File: config.mk
export PLATFORM = ihp-sg13g2
export DESIGN_NAME = h_rca_pipe
export DESIGN_NICKNAME = d
export VERILOG_FILES = /design/src/rtl/rca_pipe_pkg.sv /design/src/rtl/h_rca_slice.sv /design/src/rtl/h_rca_pipe.sv
export SDC_FILE = /design/constraint.sdc
export NUM_CORES = 1
export LEC_CHECK = 0
export BUFFER_PORTS_ARGS = -buffer_cell sg13g2_buf_2
export CAP_MARGIN = 0
export CORE_AREA = 20 20 90 93
export DETAILED_ROUTE_END_ITERATION = 16
export DIE_AREA = 0 0 110 113
export PLACE_DENSITY = 0.74
export SLEW_MARGIN = 40
export SYNTH_ARGS = -nofsm -noshare
export SYNTH_HDL_FRONTEND = slang
export SYNTH_SLANG_ARGS = --single-unit
export TNS_END_PERCENT = 50
File: constraint.sdc
create_clock -name clk -period 1.1 [get_ports clk]
set_clock_uncertainty 0.2 [all_clocks]
set_input_delay 0.11 -clock clk [delete_from_list [all_inputs] [get_ports clk]]
set_output_delay 0.11 -clock clk [all_outputs]
set_load 0.01 [all_outputs]
File: src/rtl/rca_pipe_pkg.sv
// Shared sizing helpers and the full-adder cell for the pipelined ripple-carry adder.
package rca_pipe_pkg;

    localparam int DEF_WIDTH  = 8;
    localparam int DEF_STAGES = 2;

    // Bits of the carry chain handled per pipeline stage.
    function automatic int chunk_w(input int width, input int stages);
        return (width + stages - 1) / stages;
    endfunction

    // Stages that actually hold adder bits; any further stages only carry data.
    function automatic int n_slices(input int width, input int stages);
        int cw;
        cw = chunk_w(width, stages);
        return (width + cw - 1) / cw;
    endfunction

    // Returns {carry_out, sum}.
    function automatic logic [1:0] fa(input logic x, input logic y, input logic ci);
        return {(x & y) | (ci & (x ^ y)), x ^ y ^ ci};
    endfunction

endpackage

File: src/rtl/h_rca_slice.sv
// Combinational CW-bit ripple-carry slice; also exposes the carry into its MSB
// so the top slice can form the two's-complement overflow.
module h_rca_slice
    import rca_pipe_pkg::*;
#(
    parameter int CW = 4
) (
    input  logic [CW-1:0] a,
    input  logic [CW-1:0] b,
    input  logic          cin,
    output logic [CW-1:0] sum,
    output logic          cout,
    output logic          c_msb
);

    always_comb begin
        logic c;
        c     = cin;
        c_msb = cin;
        sum   = '0;
        for (int i = 0; i < CW; i++) begin
            if (i == CW - 1) c_msb = c;
            {c, sum[i]} = fa(a[i], b[i], c);
        end
        cout = c;
    end

endmodule

File: src/rtl/h_rca_pipe.sv
// Pipelined ripple-carry adder: out = a + b + cin in WIDTH+1 bits, one carry-chain
// slice per stage, valid/ready handshake with a combinational stall chain.
module h_rca_pipe
    import rca_pipe_pkg::*;
#(
    parameter int WIDTH  = DEF_WIDTH,
    parameter int STAGES = DEF_STAGES,
    parameter int SIGNED = 0
) (
    input  logic             clk,
    input  logic             rst_n,
    input  logic             in_valid,
    output logic             in_ready,
    input  logic [WIDTH-1:0] a,
    input  logic [WIDTH-1:0] b,
    input  logic             cin,
    output logic             out_valid,
    input  logic             out_ready,
    output logic [WIDTH:0]   out,
    output logic             ovf
);

    localparam int CW = chunk_w(WIDTH, STAGES);
    localparam int NS = n_slices(WIDTH, STAGES);

    logic [STAGES-1:0] vld_p;
    logic [STAGES-1:0] ld;
    logic [STAGES-1:0] vin;

    // Index k is the input side of stage k; index STAGES is the output register.
    logic [WIDTH-1:0] a_p [STAGES];
    logic [WIDTH-1:0] b_p [STAGES];
    logic [WIDTH-1:0] s_p [STAGES+1];
    logic             c_p [STAGES+1];
    logic             o_p [STAGES+1];

    assign a_p[0] = a;
    assign b_p[0] = b;
    assign s_p[0] = '0;
    assign c_p[0] = cin;
    assign o_p[0] = 1'b0;

    // A stage loads when it is empty or its occupant moves on this cycle.
    always_comb begin
        logic go;
        go = out_ready;
        ld = '0;
        for (int k = STAGES - 1; k >= 0; k--) begin
            go    = ~vld_p[k] | go;
            ld[k] = go;
        end
    end

    assign vin = STAGES'({vld_p, in_valid});

    always_ff @(posedge clk or negedge rst_n) begin
        if (!rst_n) begin
            vld_p <= '0;
        end else begin
            vld_p <= (ld & vin) | (~ld & vld_p);
        end
    end

    for (genvar k = 0; k < STAGES; k++) begin : g_stage
        logic             en;
        logic [WIDTH-1:0] s_nx;
        logic [WIDTH-1:0] s_q;
        logic             c_nx;
        logic             c_q;
        logic             o_nx;
        logic             o_q;

        assign en = ld[k] & vin[k];

        if (k < NS) begin : g_add
            localparam int LO = k * CW;
            localparam int SW = (WIDTH - LO < CW) ? (WIDTH - LO) : CW;

            logic [SW-1:0] sl_sum;
            logic          sl_cout;
            logic          sl_cmsb;

            h_rca_slice #(.CW(SW)) u_slice (
                .a     (a_p[k][LO +: SW]),
                .b     (b_p[k][LO +: SW]),
                .cin   (c_p[k]),
                .sum   (sl_sum),
                .cout  (sl_cout),
                .c_msb (sl_cmsb)
            );

            // The top slice turns its carry into the result MSB and the overflow flag.
            always_comb begin
                s_nx             = s_p[k];
                s_nx[LO +: SW]   = sl_sum;
                c_nx             = sl_cout;
                o_nx             = o_p[k];
                if (k == NS - 1) begin
                    if (SIGNED != 0) begin
                        c_nx = a_p[k][WIDTH-1] ^ b_p[k][WIDTH-1] ^ sl_cout;
                        o_nx = sl_cmsb ^ sl_cout;
                    end else begin
                        o_nx = sl_cout;
                    end
                end
            end
        end else begin : g_pass
            always_comb begin
                s_nx = s_p[k];
                c_nx = c_p[k];
                o_nx = o_p[k];
            end
        end

        // Stage k -> k+1 boundary: de-skewed sum bits plus carry / result MSB.
        always_ff @(posedge clk or negedge rst_n) begin
            if (!rst_n) begin
                s_q <= '0;
                c_q <= 1'b0;
                o_q <= 1'b0;
            end else if (en) begin
                s_q <= s_nx;
                c_q <= c_nx;
                o_q <= o_nx;
            end
        end

        assign s_p[k+1] = s_q;
        assign c_p[k+1] = c_q;
        assign o_p[k+1] = o_q;

        if (k < STAGES - 1) begin : g_skew
            localparam int LO = k * CW;

            logic [WIDTH-1:0] a_nx;
            logic [WIDTH-1:0] b_nx;
            logic [WIDTH-1:0] a_q;
            logic [WIDTH-1:0] b_q;

            // Consumed operand bits are dropped so the skew registers stay triangular.
            always_comb begin
                a_nx = a_p[k];
                b_nx = b_p[k];
                for (int i = 0; i < WIDTH; i++) begin
                    if (i >= LO && i < LO + CW) begin
                        a_nx[i] = 1'b0;
                        b_nx[i] = 1'b0;
                    end
                end
            end

            always_ff @(posedge clk or negedge rst_n) begin
                if (!rst_n) begin
                    a_q <= '0;
                    b_q <= '0;
                end else if (en) begin
                    a_q <= a_nx;
                    b_q <= b_nx;
                end
            end

            assign a_p[k+1] = a_q;
            assign b_p[k+1] = b_q;
        end
    end

    assign in_ready  = ld[0];
    assign out_valid = vld_p[STAGES-1];
    assign out       = {c_p[STAGES], s_p[STAGES]};
    assign ovf       = o_p[STAGES];

endmodule

# Word-level counts from Yosys, hierarchy flattened
# Cells that the tools add are included.
[totals]
out_inout_bits = 12
reg_bits = 24
elab_cells = 57
inputBits = 21
[classes]
bitwise = 50
[ops]
columns = ["cell", "count"]
rows = [
  ["1-bit bitwise AND", 18],
  ["1-bit bitwise XOR", 16],
  ["1-bit OR", 10],
  ["2-bit bitwise AND", 2],
  ["1-bit inverter", 2],
  ["2-bit inverter", 1],
  ["2-bit OR", 1],
]

# Longest topological paths before layout
# Gate-level depths: netlist of the first run.
[logic_depth]
ltp_word = 9
mapped_depth = 5
mapped_depth_nobuf = 5

# Cells and area by module
# From an unflattened synthesis of the first run, not the netlist that was laid out.
[unflattened]
hier_cells = 107
area_unflattened_um2 = 2240.6
[by_module_without_submodules]
columns = ["mod", "area_each_um2", "seq_area_each_um2", "instances", "cells_each"]
rows = [
  ["h_rca_pipe", 1678.3, 1175.7, 1, 55],
  ["h_rca_slice", 281.2, 0.0, 2, 26],
]

# Least setup slack after synthesis of the first run
# OpenSTA, ideal clock, no wires.
[synth_timing]
path_type = "flip-flop to flip-flop"
startpoint = "reg vld_p[1]"
endpoint = "reg g_stage[0].g_skew.a_q[4]"
t_arrival_ns = 0.752
required_ns = 0.783
setup_time_ns = 0.117
slack_ns = 0.030
period_less_slack_ns = 1.070
path_stages_with_launch = 5
path_buffers = 1
path_cell_list = "dfrbpq_1 nand3b_1 and2_1 buf_4 mux2_1"
[synth_between]
elab_chain_cells = 4
[synth_lines]
columns = ["element", "line_no", "text"]
rows = [
  ["start, declared", "h_rca_pipe.sv:26", "logic [STAGES-1:0] vld_p;"],
  ["start signal, assigned", "h_rca_pipe.sv:60", "vld_p <= (ld & vin) | (~ld & vld_p);"],
  ["1-bit inverter", "h_rca_pipe.sv:49", "go = ~vld_p[k] | go;"],
  ["1-bit OR (2 in a row)", "h_rca_pipe.sv:49", ""],
  ["named net in_ready", "h_rca_pipe.sv:13", "output logic in_ready,"],
  ["1-bit bitwise AND", "h_rca_pipe.sv:73", "assign en = ld[k] & vin[k];"],
  ["end signal, assigned", "h_rca_pipe.sv:157", "a_q <= a_nx;"],
  ["end, declared", "h_rca_pipe.sv:137", "logic [WIDTH-1:0] a_q;"],
]
# The timed path passes the listed nets, and every way through them passes these cells.
# A chain may end at the register's enable or synchronous reset.

# Final worst setup path of the first run
[layout_timing]
startpoint = "reg g_stage[0].g_skew.a_q[5]"
endpoint = "reg g_stage[1].s_q[7]"
[layout_between]
elab_chain_cells = 6
word_cells_on_any_way = 7
classes_between = "bitwise (7)"
[layout_lines]
columns = ["element", "line_no", "text"]
rows = [
  ["1-bit bitwise XOR", "rca_pipe_pkg.sv:21", "return {(x & y) | (ci & (x ^ y)), x ^ y ^ ci};"],
  ["1-bit bitwise AND", "rca_pipe_pkg.sv:21", ""],
  ["1-bit OR *", "rca_pipe_pkg.sv:21", ""],
  ["1-bit bitwise AND *", "rca_pipe_pkg.sv:21", ""],
  ["1-bit OR *", "rca_pipe_pkg.sv:21", ""],
  ["1-bit bitwise XOR *", "rca_pipe_pkg.sv:21", ""],
  ["end signal, assigned", "h_rca_pipe.sv:122", "s_q <= s_nx;"],
  ["end, declared", "h_rca_pipe.sv:67", "logic [WIDTH-1:0] s_q;"],
]
# Every way passes the cells marked *; elsewhere a longest branch is shown, timed or not.

==> impl_metrics.csv, run 1 <==
group,metric,value,unit
outcome,status,"finished clean",
critical_path,r2r_slack,0.02,ns
logic_synthesis,yosys.cell_types.count,23,
clock_tree,clk_latency,0.19,ns
layout,design_area,2970,um^2
logic_synthesis,synth.most_common_cell,"dfrbpq_1",
logic_synthesis,yosys_warnings,1,
global_route,grt_pass1_vias,1111,
sta,drv_fanout,0,
sta,maxSlewViolCount,0,
critical_path,worstPathRequired,0.97,ns
logic_synthesis,synth-main-ff-cell,"dfrbpq_1",
critical_path,worst-path-max-fanout,5,
floorplan,fp.dieW,110,um
job,maxCapViolations,0,
routing,drc,0,
critical_path,critPathCaptureType,"register",
routing,viasPerCell,5.84,
floorplan,num_tap_cells,0,
clock_tree,cts_tree,"built",
clock_tree,cts_inserted_buffers,5,
power_and_ir_drop,power_density,814,nW/um^2
layout,fin_nets,209,
clock_tree,cts.sinks,24,
logic_synthesis,ys_top_cells_by_area,"dfrbpq_1 (52%), mux2_1 (8.9%), nand2_1 (5.8%)",
logic_synthesis,synth_xor_area_frac,0.0971,
routing,wl,4310,um
sta,max_freq,927,MHz
logic_synthesis,synth_mux_area_frac,0.0890,
global_route,grt_max_degree,9,
sta,tightest_slew,0.161,ns
global_route,grt_pass1_wl,6960,um
critical_path,worstPathArrival,0.95,ns
clock_tree,htree_num_levels,2,
critical_path,worstSetupPathType,"register to register",
power_and_ir_drop,seqPwrFrac,0.630,
floorplan,dieArea,12400,um^2
layout,drive_gt1_frac,0.280,
critical_path,start_kind,"register",
logic_synthesis,avgSynthCellArea,18.5,um^2
floorplan,core.rowCount,18,
sta,hold_violations,0,
power_and_ir_drop,p_switching,0.508,mW
power_and_ir_drop,peakVddDrop,5.03,mV
placement,gp_congestion,0.539,
logic_synthesis,synth_top_area_frac,0.524,
logic_synthesis,synth_comb_area_leader,"simple AND/OR/NAND/NOR gates",
routing,drt_iter0_drc,32,
logic_synthesis,synthCells,121,
placement,placed_area,2620,um^2
placement,io_buffers,32,
power_and_ir_drop,clkPwrFrac,0.143,
power_and_ir_drop,intPower,1.91,mW
routing,ant_nets,0,
sta,fin_tns_setup,0,ns
sta,setup_viol,0,
sta,finalCritPeriodShare,0.980,
logic_synthesis,ys_ff_latch,24,
hold_path,hold_class,"input port to register",
sta,hold_ws,0.0125,ns
sta,maxSlewHeadroom,0.936,
clock_tree,cts_buffer_depth,2,
power_and_ir_drop,switching_share,0.210,
logic_synthesis,synth_compound_area_frac,0.109,
sta,rsz0062_at_grt,"true",
clock_tree,clockRootBuffer,"buf_4",
global_route,grt_usage,0.0518,
logic_synthesis,seq_area_frac_synth,0.524,
logic_synthesis,yosys.area_share.simple,0.162,
logic_synthesis,synthesis.area,2240,um^2
routing,drt-pass1-iter-count,4,
layout,n_antenna_cell,0,
routing,wl_per_cell,23.2,um
placement,dpl.hpwl,3310,um
global_route,overflow,0,
placement,place_ws,0.00394,ns
logic_synthesis,ys_top_cells_by_count,"dfrbpq_1 (24), nand2_1 (18), mux2_1 (11), o21ai_1 (11), xnor2_1 (9)",
routing,vias,1086,
clock_tree,clkTransAtPathRegs,0.04,ns
floorplan,fp.dieH,113,um
global_route,antenna_found_initial,0,
power_and_ir_drop,power,2.42,mW
sta,setup_slack,0.0216,ns
logic_synthesis,synth_top_area_cell,"dfrbpq_1",
floorplan,core,4740,um^2
layout,area.growth.synth_to_final,32.5,%
power_and_ir_drop,power_frac_comb,0.226,
floorplan,pin_count,33,
floorplan,start_util,0.474,
logic_synthesis,syn-num-nets,142,
power_and_ir_drop,power_leakage,132,nW
sta,post-route-min-period,1.08,ns
==> flip-flops by register name, summed over array words and instances, names as in the netlist <==
signal and cells:
g_stage.g_skew.a_q 4, g_stage.g_skew.b_q 4, vld_p 2, g_stage.c_q 2, g_stage.s_q 12
==> power groups by stage <==
stage	logic, mW	registers [mW]	clock network (mW)
after detailed placement	0.505	1.53	0
after floorplan	0.266	1.54	0
after global placement	0.494	1.52	0
final	0.548	1.52	0.347
after CTS	0.537	1.52	0.359
after global routing	0.607	1.54	0.385
==> kinds of logic (layout without fill, tap and decap cells) <==
| kind of cell | count (synthesis) | after routing |
|---|---|---|
| simple gates | 42 | 42 |
| compound gates | 24 | 24 |
| flops | 24 | 24 |
| xor+xnor | 15 | 15 |
| mux | 11 | 11 |
| buf+inv | 5 | 70 |
==> worst paths after layout <==
path / depth (start not counted) / from / endpoint
max: 5 / g_stage[0].g_skew.a_q[5] / g_stage[1].s_q[7]
min: 4 / a[2] / g_stage[0].s_q[2]
max reg2reg: 5 / g_stage[0].g_skew.a_q[5] / g_stage[1].s_q[7]
min reg2reg: 2 / g_stage[1].s_q[6] / g_stage[1].s_q[6]
max in group asynchronous: 3 / rst_n / g_stage[1].s_q[1]
min in group asynchronous: 2 / rst_n / g_stage[0].g_skew.b_q[6]
==> critical path: stages (launching register included) <==
cell      delay (ns)
dfrbpq_2        0.21
nor2_2          0.05
nor3_2          0.14
o21ai_1         0.14
or4_1           0.18
nand3_1         0.05
==> layout make-up <==
type,instances,area (um^2)
Inverter,2,10.9
Clock buffer,5,72.6
Fill cell,235,1760
Sequential cell,24,1190
Timing Repair Buffer,63,660
Multi-Input combinational cell,92,1040
==> timing repair <==
| item | in CTS | in global routing |
|---|---|---|
| pin swaps | 1 | 4 |
| hold endpoints to repair | 15 | 0 |
| cloned | 0 | 0 |
| setup buffers | 0 | 3 |
| gates resized for setup | 0 | 11 |
| setup endpoints to repair | 1 | 6 |
| hold buffers | 14 | 0 |
==> cells in the final DEF, fill, tap and decap left out, types with 2 or more instances in the layout <==
cell type	count
dfrbpq_1	18
a21oi_1	3
mux2_1	11
inv_1	2
nand2b_1	3
a221oi_1	2
nand3b_1	3
dfrbpq_2	6
dlygate4sd3_1	14
xor2_1	6
nand3_1	4
xnor2_1	9
a21oi_2	2
buf_4	7
buf_1	13
a22oi_1	3
nor2_1	4
nand2_1	18
or2_1	3
a21o_1	3
buf_2	34
and2_1	2
o21ai_1	11
==> stage by stage <==
step | utilization | std cells
after floorplan | - | 121
after global placement | 0.552 | 164
after detailed placement | 0.552 | 164
after CTS | 0.616 | 183
after global routing | 0.628 | 186
final | 0.628 | 186
==> per-layer routing <==
layer | global-route usage | wire, um | share of wire
Metal2 | 0.134 | 2360 | 0.55
Metal3 | 0.0813 | 1870 | 0.43
Metal4 | 0 | 92 | 0.021
Metal5 | 0 | 0 | 0
No activity file was read; power rests on OpenSTA's default activity.
==> run 2, diff against run 1 <==
- ABC_CLOCK_PERIOD_IN_PS: unset -> 1400
- CORE_AREA: 20 20 90 93 -> 20 20 84 87
- DIE_AREA: 0 0 110 113 -> 0 0 104 107
- MAX_ROUTING_LAYER: unset -> Metal4
- PLACE_DENSITY: 0.74 -> 0.84
- clock period: 1.1 -> 1.4 ns (I/O delays scaled with it)
==> impl_metrics.csv, run 2 (same netlist as run 1, synthesis figures left out) <==
group,metric,value,unit
clock_tree,clk_latency,0.19,ns
placement,placed_area,2550,um^2
placement,gp_congestion,0.635,
floorplan,fp.dieH,107,um
sta,post-route-min-period,1.26,ns
sta,maxSlewHeadroom,0.908,
clock_tree,cts_resized,0,
clock_tree,cts.sinks,24,
clock_tree,hold_buffers,14,
power_and_ir_drop,power_frac_comb,0.222,
critical_path,worstPathRequired,1.28,ns
power_and_ir_drop,power_leakage,100,nW
floorplan,fp.dieW,104,um
sta,fin_tns_setup,0,ns
routing,drt-pass1-iter-count,4,
global_route,antenna_found_initial,0,
routing,vias,1002,
layout,design_area,2830,um^2
floorplan,core,4100,um^2
clock_tree,cts_inserted_buffers,5,
placement,io_buffers,32,
routing,wl,4050,um
critical_path,rr_startpoint,"vld_p[0]",
sta,hold_violations,0,
layout,regMostFlops,"g_stage.s_q",
routing,drc,0,
floorplan,pin_count,33,
sta,maxSlewViolCount,0,
critical_path,critPathCaptureType,"register",
critical_path,start_kind,"input port",
power_and_ir_drop,p_switching,0.380,mW
clock_tree,cts_buffer_depth,2,
sta,drv_fanout,0,
critical_path,slowest_delay,0.34,ns
routing,drt_iter0_drc,53,
critical_path,worstPathCellList,"dlygate4sd3_1 > buf_2 > and2_1 > buf_1 > mux2_1",
critical_path,worst-path-stages,5,
floorplan,core.rowCount,17,
critical_path,worstSetupPathType,"input port to register",
layout,area.growth.synth_to_final,26.1,%
global_route,overflow,0,
global_route,grt_pass1_wl,6320,um
layout,final_cell_mix,"buf_2 (37), dfrbpq_1 (24), nand2_1 (18), dlygate4sd3_1 (14)",
layout,fin_nets,199,
global_route,grt_max_degree,9,
layout,largest_reg_flops,12,
sta,max_freq,791,MHz
critical_path,crit_buf_inv,3,
critical_path,worstSetupStartpoint,"in_valid",
clock_tree,clkTransAtPathRegs,0.06,ns
power_and_ir_drop,power_density,634,nW/um^2
clock_tree,cts_tree,"built",
hold_path,min_from,"a[0]",
outcome,status,"finished clean",
sta,tightest_slew,0.232,ns
floorplan,num_tap_cells,0,
hold_path,whs_path_depth,3,
global_route,grt_usage,0.0753,
critical_path,crit_slowest_cell,"dlygate4sd3_1",
layout,drive_gt1_frac,0.216,
clock_tree,cts_setup_buffers,0,
power_and_ir_drop,switching_share,0.212,
sta,setup_viol,0,
critical_path,worst-path-max-fanout,7,
power_and_ir_drop,intPower,1.41,mW
sta,finalCritPeriodShare,0.903,
critical_path,cp_top_family,"buffers and inverters",
layout,final_common_cell,"buf_2",
job,maxCapViolations,0,
layout,final_util,0.689,
layout,n_antenna_cell,0,
placement,dpl.hpwl,3280,um
routing,wl_per_cell,23.0,um
routing,viasPerCell,5.69,
hold_path,hold_class,"input port to register",
power_and_ir_drop,seqPwrFrac,0.667,
global_route,grt_pass1_vias,1013,
routing,ant_nets,0,
power_and_ir_drop,peakVddDrop,27.5,mV
clock_tree,clockRootBuffer,"buf_2",
critical_path,reg2reg_depth,4,
sta,rsz0062_at_grt,"false",
clock_tree,htree_num_levels,2,
floorplan,start_util,0.547,
layout,top_regs,"g_stage.s_q x12, g_stage.g_skew.a_q x4, g_stage.g_skew.b_q x4",
critical_path,worstPathArrival,1.15,ns
floorplan,dieArea,11100,um^2
power_and_ir_drop,clkPwrFrac,0.111,
==> run 2: changes by cell type in the layout (fill, tap and decap cells not counted), sizes merged <==
cell  before  now
buf       54   44
==> run 2: worst reg2reg max path: stages (launching register included) <==
cell and delay [ns]:
dfrbpq_1 0.22, nand3b_1 0.17, and2_1 0.19, buf_1 0.18, mux2_1 0.17
==> run 2: per-layer routing <==
layer	vias up	wire length [um]	global-route usage	part of all wire
Metal1	547	-	-	-
Metal2	433	2470	0.160	0.61
Metal3	22	1500	0.0689	0.37
Metal4	0	76	0	0.019
Metal5	-	0	-	0
==> run 2: stage by stage <==
stage	instances	setup slack (ns)	hold slack, ns	power [mW]
floorplan	121	0.330	0.0356	1.42
global placement	157	0.229	0.0705	1.57
finish	176	0.135	0.00560	1.79
global route	176	0.0895	0.00470	1.88
detailed placement	157	0.171	0.0777	1.59
CTS	176	0.153	0.00308	1.80
==> run 2: final timing paths <==
path                                            endpoint  slack, ns
worst min register to register         g_stage[1].s_q[4]       0.09
min in group asynchronous       g_stage[0].g_skew.b_q[5]       0.34
worst max-delay path            g_stage[0].g_skew.a_q[5]       0.14
worst min-delay path                   g_stage[0].s_q[0]      0.006
worst max register to register  g_stage[0].g_skew.a_q[5]       0.16
max in group asynchronous                       vld_p[0]       0.36
==> run 2: area by class of cell <==
cell class,instances,area (um^2)
Fill cell,190,1280
Sequential cell,24,1180
Multi-Input combinational cell,92,1030
Timing Repair Buffer,53,570
Clock buffer,5,45.4
Inverter,2,10.9
==> run 2: power by group through the flow <==
stage	clock (mW)	combinational, mW	sequential, mW
6_report	0.199	0.398	1.19
5_1_grt	0.227	0.440	1.21
4_1_cts	0.204	0.403	1.20
3_5_place_dp	0	0.378	1.21
3_3_place_gp	0	0.367	1.20
2_1_floorplan	0	0.209	1.21
==> run 3, diff against run 2 <==
- REMOVE_ABC_BUFFERS: unset -> 1
- SETUP_SLACK_MARGIN: unset -> 0.4
==> impl_metrics.csv, run 3 (same netlist as run 1, synthesis figures left out) <==
group,metric,value,unit
outcome,status,"finished with violations",
outcome,violations,"hold timing",
sta,hold_ws,-0.0157,ns
sta,hold_violations,1,
floorplan,dieArea,11100,um^2
routing,vias,1246,
routing,drt_iter0_drc,97,
hold_path,hold_class,"input port to register",
power_and_ir_drop,power_density,618,nW/um^2
sta,tightest_slew,0.239,ns
floorplan,pin_count,33,
routing,drt-pass1-iter-count,4,
routing,wl,5410,um
layout,largest_reg_flops,12,
critical_path,critPathCaptureType,"register",
routing,ant_nets,0,
clock_tree,cts_buffer_depth,2,
clock_tree,cts.sinks,24,
clock_tree,cts_inserted_buffers,5,
sta,post-route-min-period,1.13,ns
layout,final_cell_mix,"buf_2 (39), dfrbpq_1 (18), buf_1 (17), dlygate4sd3_1 (12)",
global_route,grt_pass1_wl,7590,um
clock_tree,clkTransAtPathRegs,0.07,ns
global_route,grt_max_degree,9,
routing,drc,0,
placement,dpl.hpwl,3190,um
layout,regMostFlops,"g_stage.s_q",
clock_tree,hold_buffers,13,
layout,fin_nets,216,
floorplan,fp.dieH,107,um
global_route,overflow,0,
placement,gp_congestion,0.637,
global_route,grt_pass1_vias,1176,
sta,maxSlewViolCount,0,
sta,drv_fanout,0,
critical_path,worst-path-max-fanout,3,
clock_tree,clockRootBuffer,"buf_2",
critical_path,worstPathRequired,1.28,ns
routing,wl_per_cell,28.0,um
global_route,antenna_found_initial,0,
layout,top_regs,"g_stage.s_q x12, g_stage.g_skew.a_q x4, g_stage.g_skew.b_q x4",
power_and_ir_drop,power,1.91,mW
power_and_ir_drop,power_leakage,95.3,nW
clock_tree,clk_latency,0.20,ns
critical_path,worstPathArrival,1.01,ns
clock_tree,htree_num_levels,2,
placement,place_ws,0.215,ns
sta,finalCritPeriodShare,0.806,
sta,fin_tns_setup,0,ns
sta,setup_slack,0.272,ns
hold_path,whs_path_depth,3,
critical_path,r2r_slack,0.27,ns
placement,io_buffers,32,
sta,max_freq,886,MHz
floorplan,start_util,0.547,
layout,n_antenna_cell,0,
power_and_ir_drop,peakVddDrop,10.9,mV
routing,viasPerCell,6.46,
floorplan,num_tap_cells,0,
layout,drive_gt1_frac,0.326,
floorplan,core.rowCount,17,
sta,rsz0062_at_grt,"true",
global_route,grt_usage,0.0906,
clock_tree,cts_tree,"built",
critical_path,start_kind,"register",
layout,final_util,0.752,
sta,setup_viol,0,
critical_path,reg2reg_depth,5,
critical_path,worstSetupPathType,"register to register",
sta,maxSlewHeadroom,0.905,
layout,final_common_cell,"buf_2",
layout,area.growth.synth_to_final,37.5,%
floorplan,fp.dieW,104,um
job,maxCapViolations,0,
floorplan,core,4100,um^2
==> run 3: cell types whose count changed in the layout (fill, tap and decap cells not counted), sizes merged <==
cell / delta
buf: +18
dlygate4sd3: -2
dlygate4sd2: +1
==> run 3: cell type report <==
cell class	count	area, um^2
Fill cell	146	1020
Sequential cell	24	1190
Clock buffer	5	45.4
Multi-Input combinational cell	92	1070
Timing Repair Buffer	70	775
Inverter	2	10.9
==> run 3: repair_timing <==
item / in CTS / in global routing
gates resized for setup: 18 / 10
setup buffers: 13 / 5
endpoints found under the hold margin: 18 / 1
pin swaps: 4 / 12
setup endpoints to repair: 22 / 22
==> run 3: worst paths after layout <==
check,from,end
setup / recovery,g_stage[0].g_skew.a_q[4],g_stage[1].s_q[7]
hold / removal,out_ready,vld_p[1]
setup reg to reg,g_stage[0].g_skew.a_q[4],g_stage[1].s_q[7]
hold reg to reg,g_stage[1].s_q[6],g_stage[1].s_q[6]
max in group asynchronous,rst_n,g_stage[1].c_q
min in group asynchronous,rst_n,g_stage[0].g_skew.b_q[6]
==> run 3: critical path, cell delays in order, from the launching register on <==
cell and delay (ns):
dfrbpq_1 0.25, a21oi_2 0.07, nor3_2 0.14, o21ai_1 0.13, or4_1 0.18, nand3_1 0.04
==> run 3: through the flow <==
stage	area (um^2)	hold WS [ns]	instances
floorplan	2210	0.0356	118
global placement	2550	0.0703	157
detailed placement	2550	0.0765	157
CTS	2980	-0.0222	188
global route	3080	-0.0414	193
finish	3080	-0.0157	193
==> run 3: where the power goes <==
part / internal [mW] / switching (mW)
combinational: 0.262 / 0.232
sequential: 1.13 / 0.0774
clock: 0.0716 / 0.136
==> run 3: layer usage <==
layer   up-vias  routed length [um]  track usage  share of wire
Metal1      579                   -            -              -
Metal2      606                2990        0.184           0.55
Metal3       61                2090       0.0865           0.39
Metal4        0                 327      0.00322          0.060
Metal5        -                   0            -              0
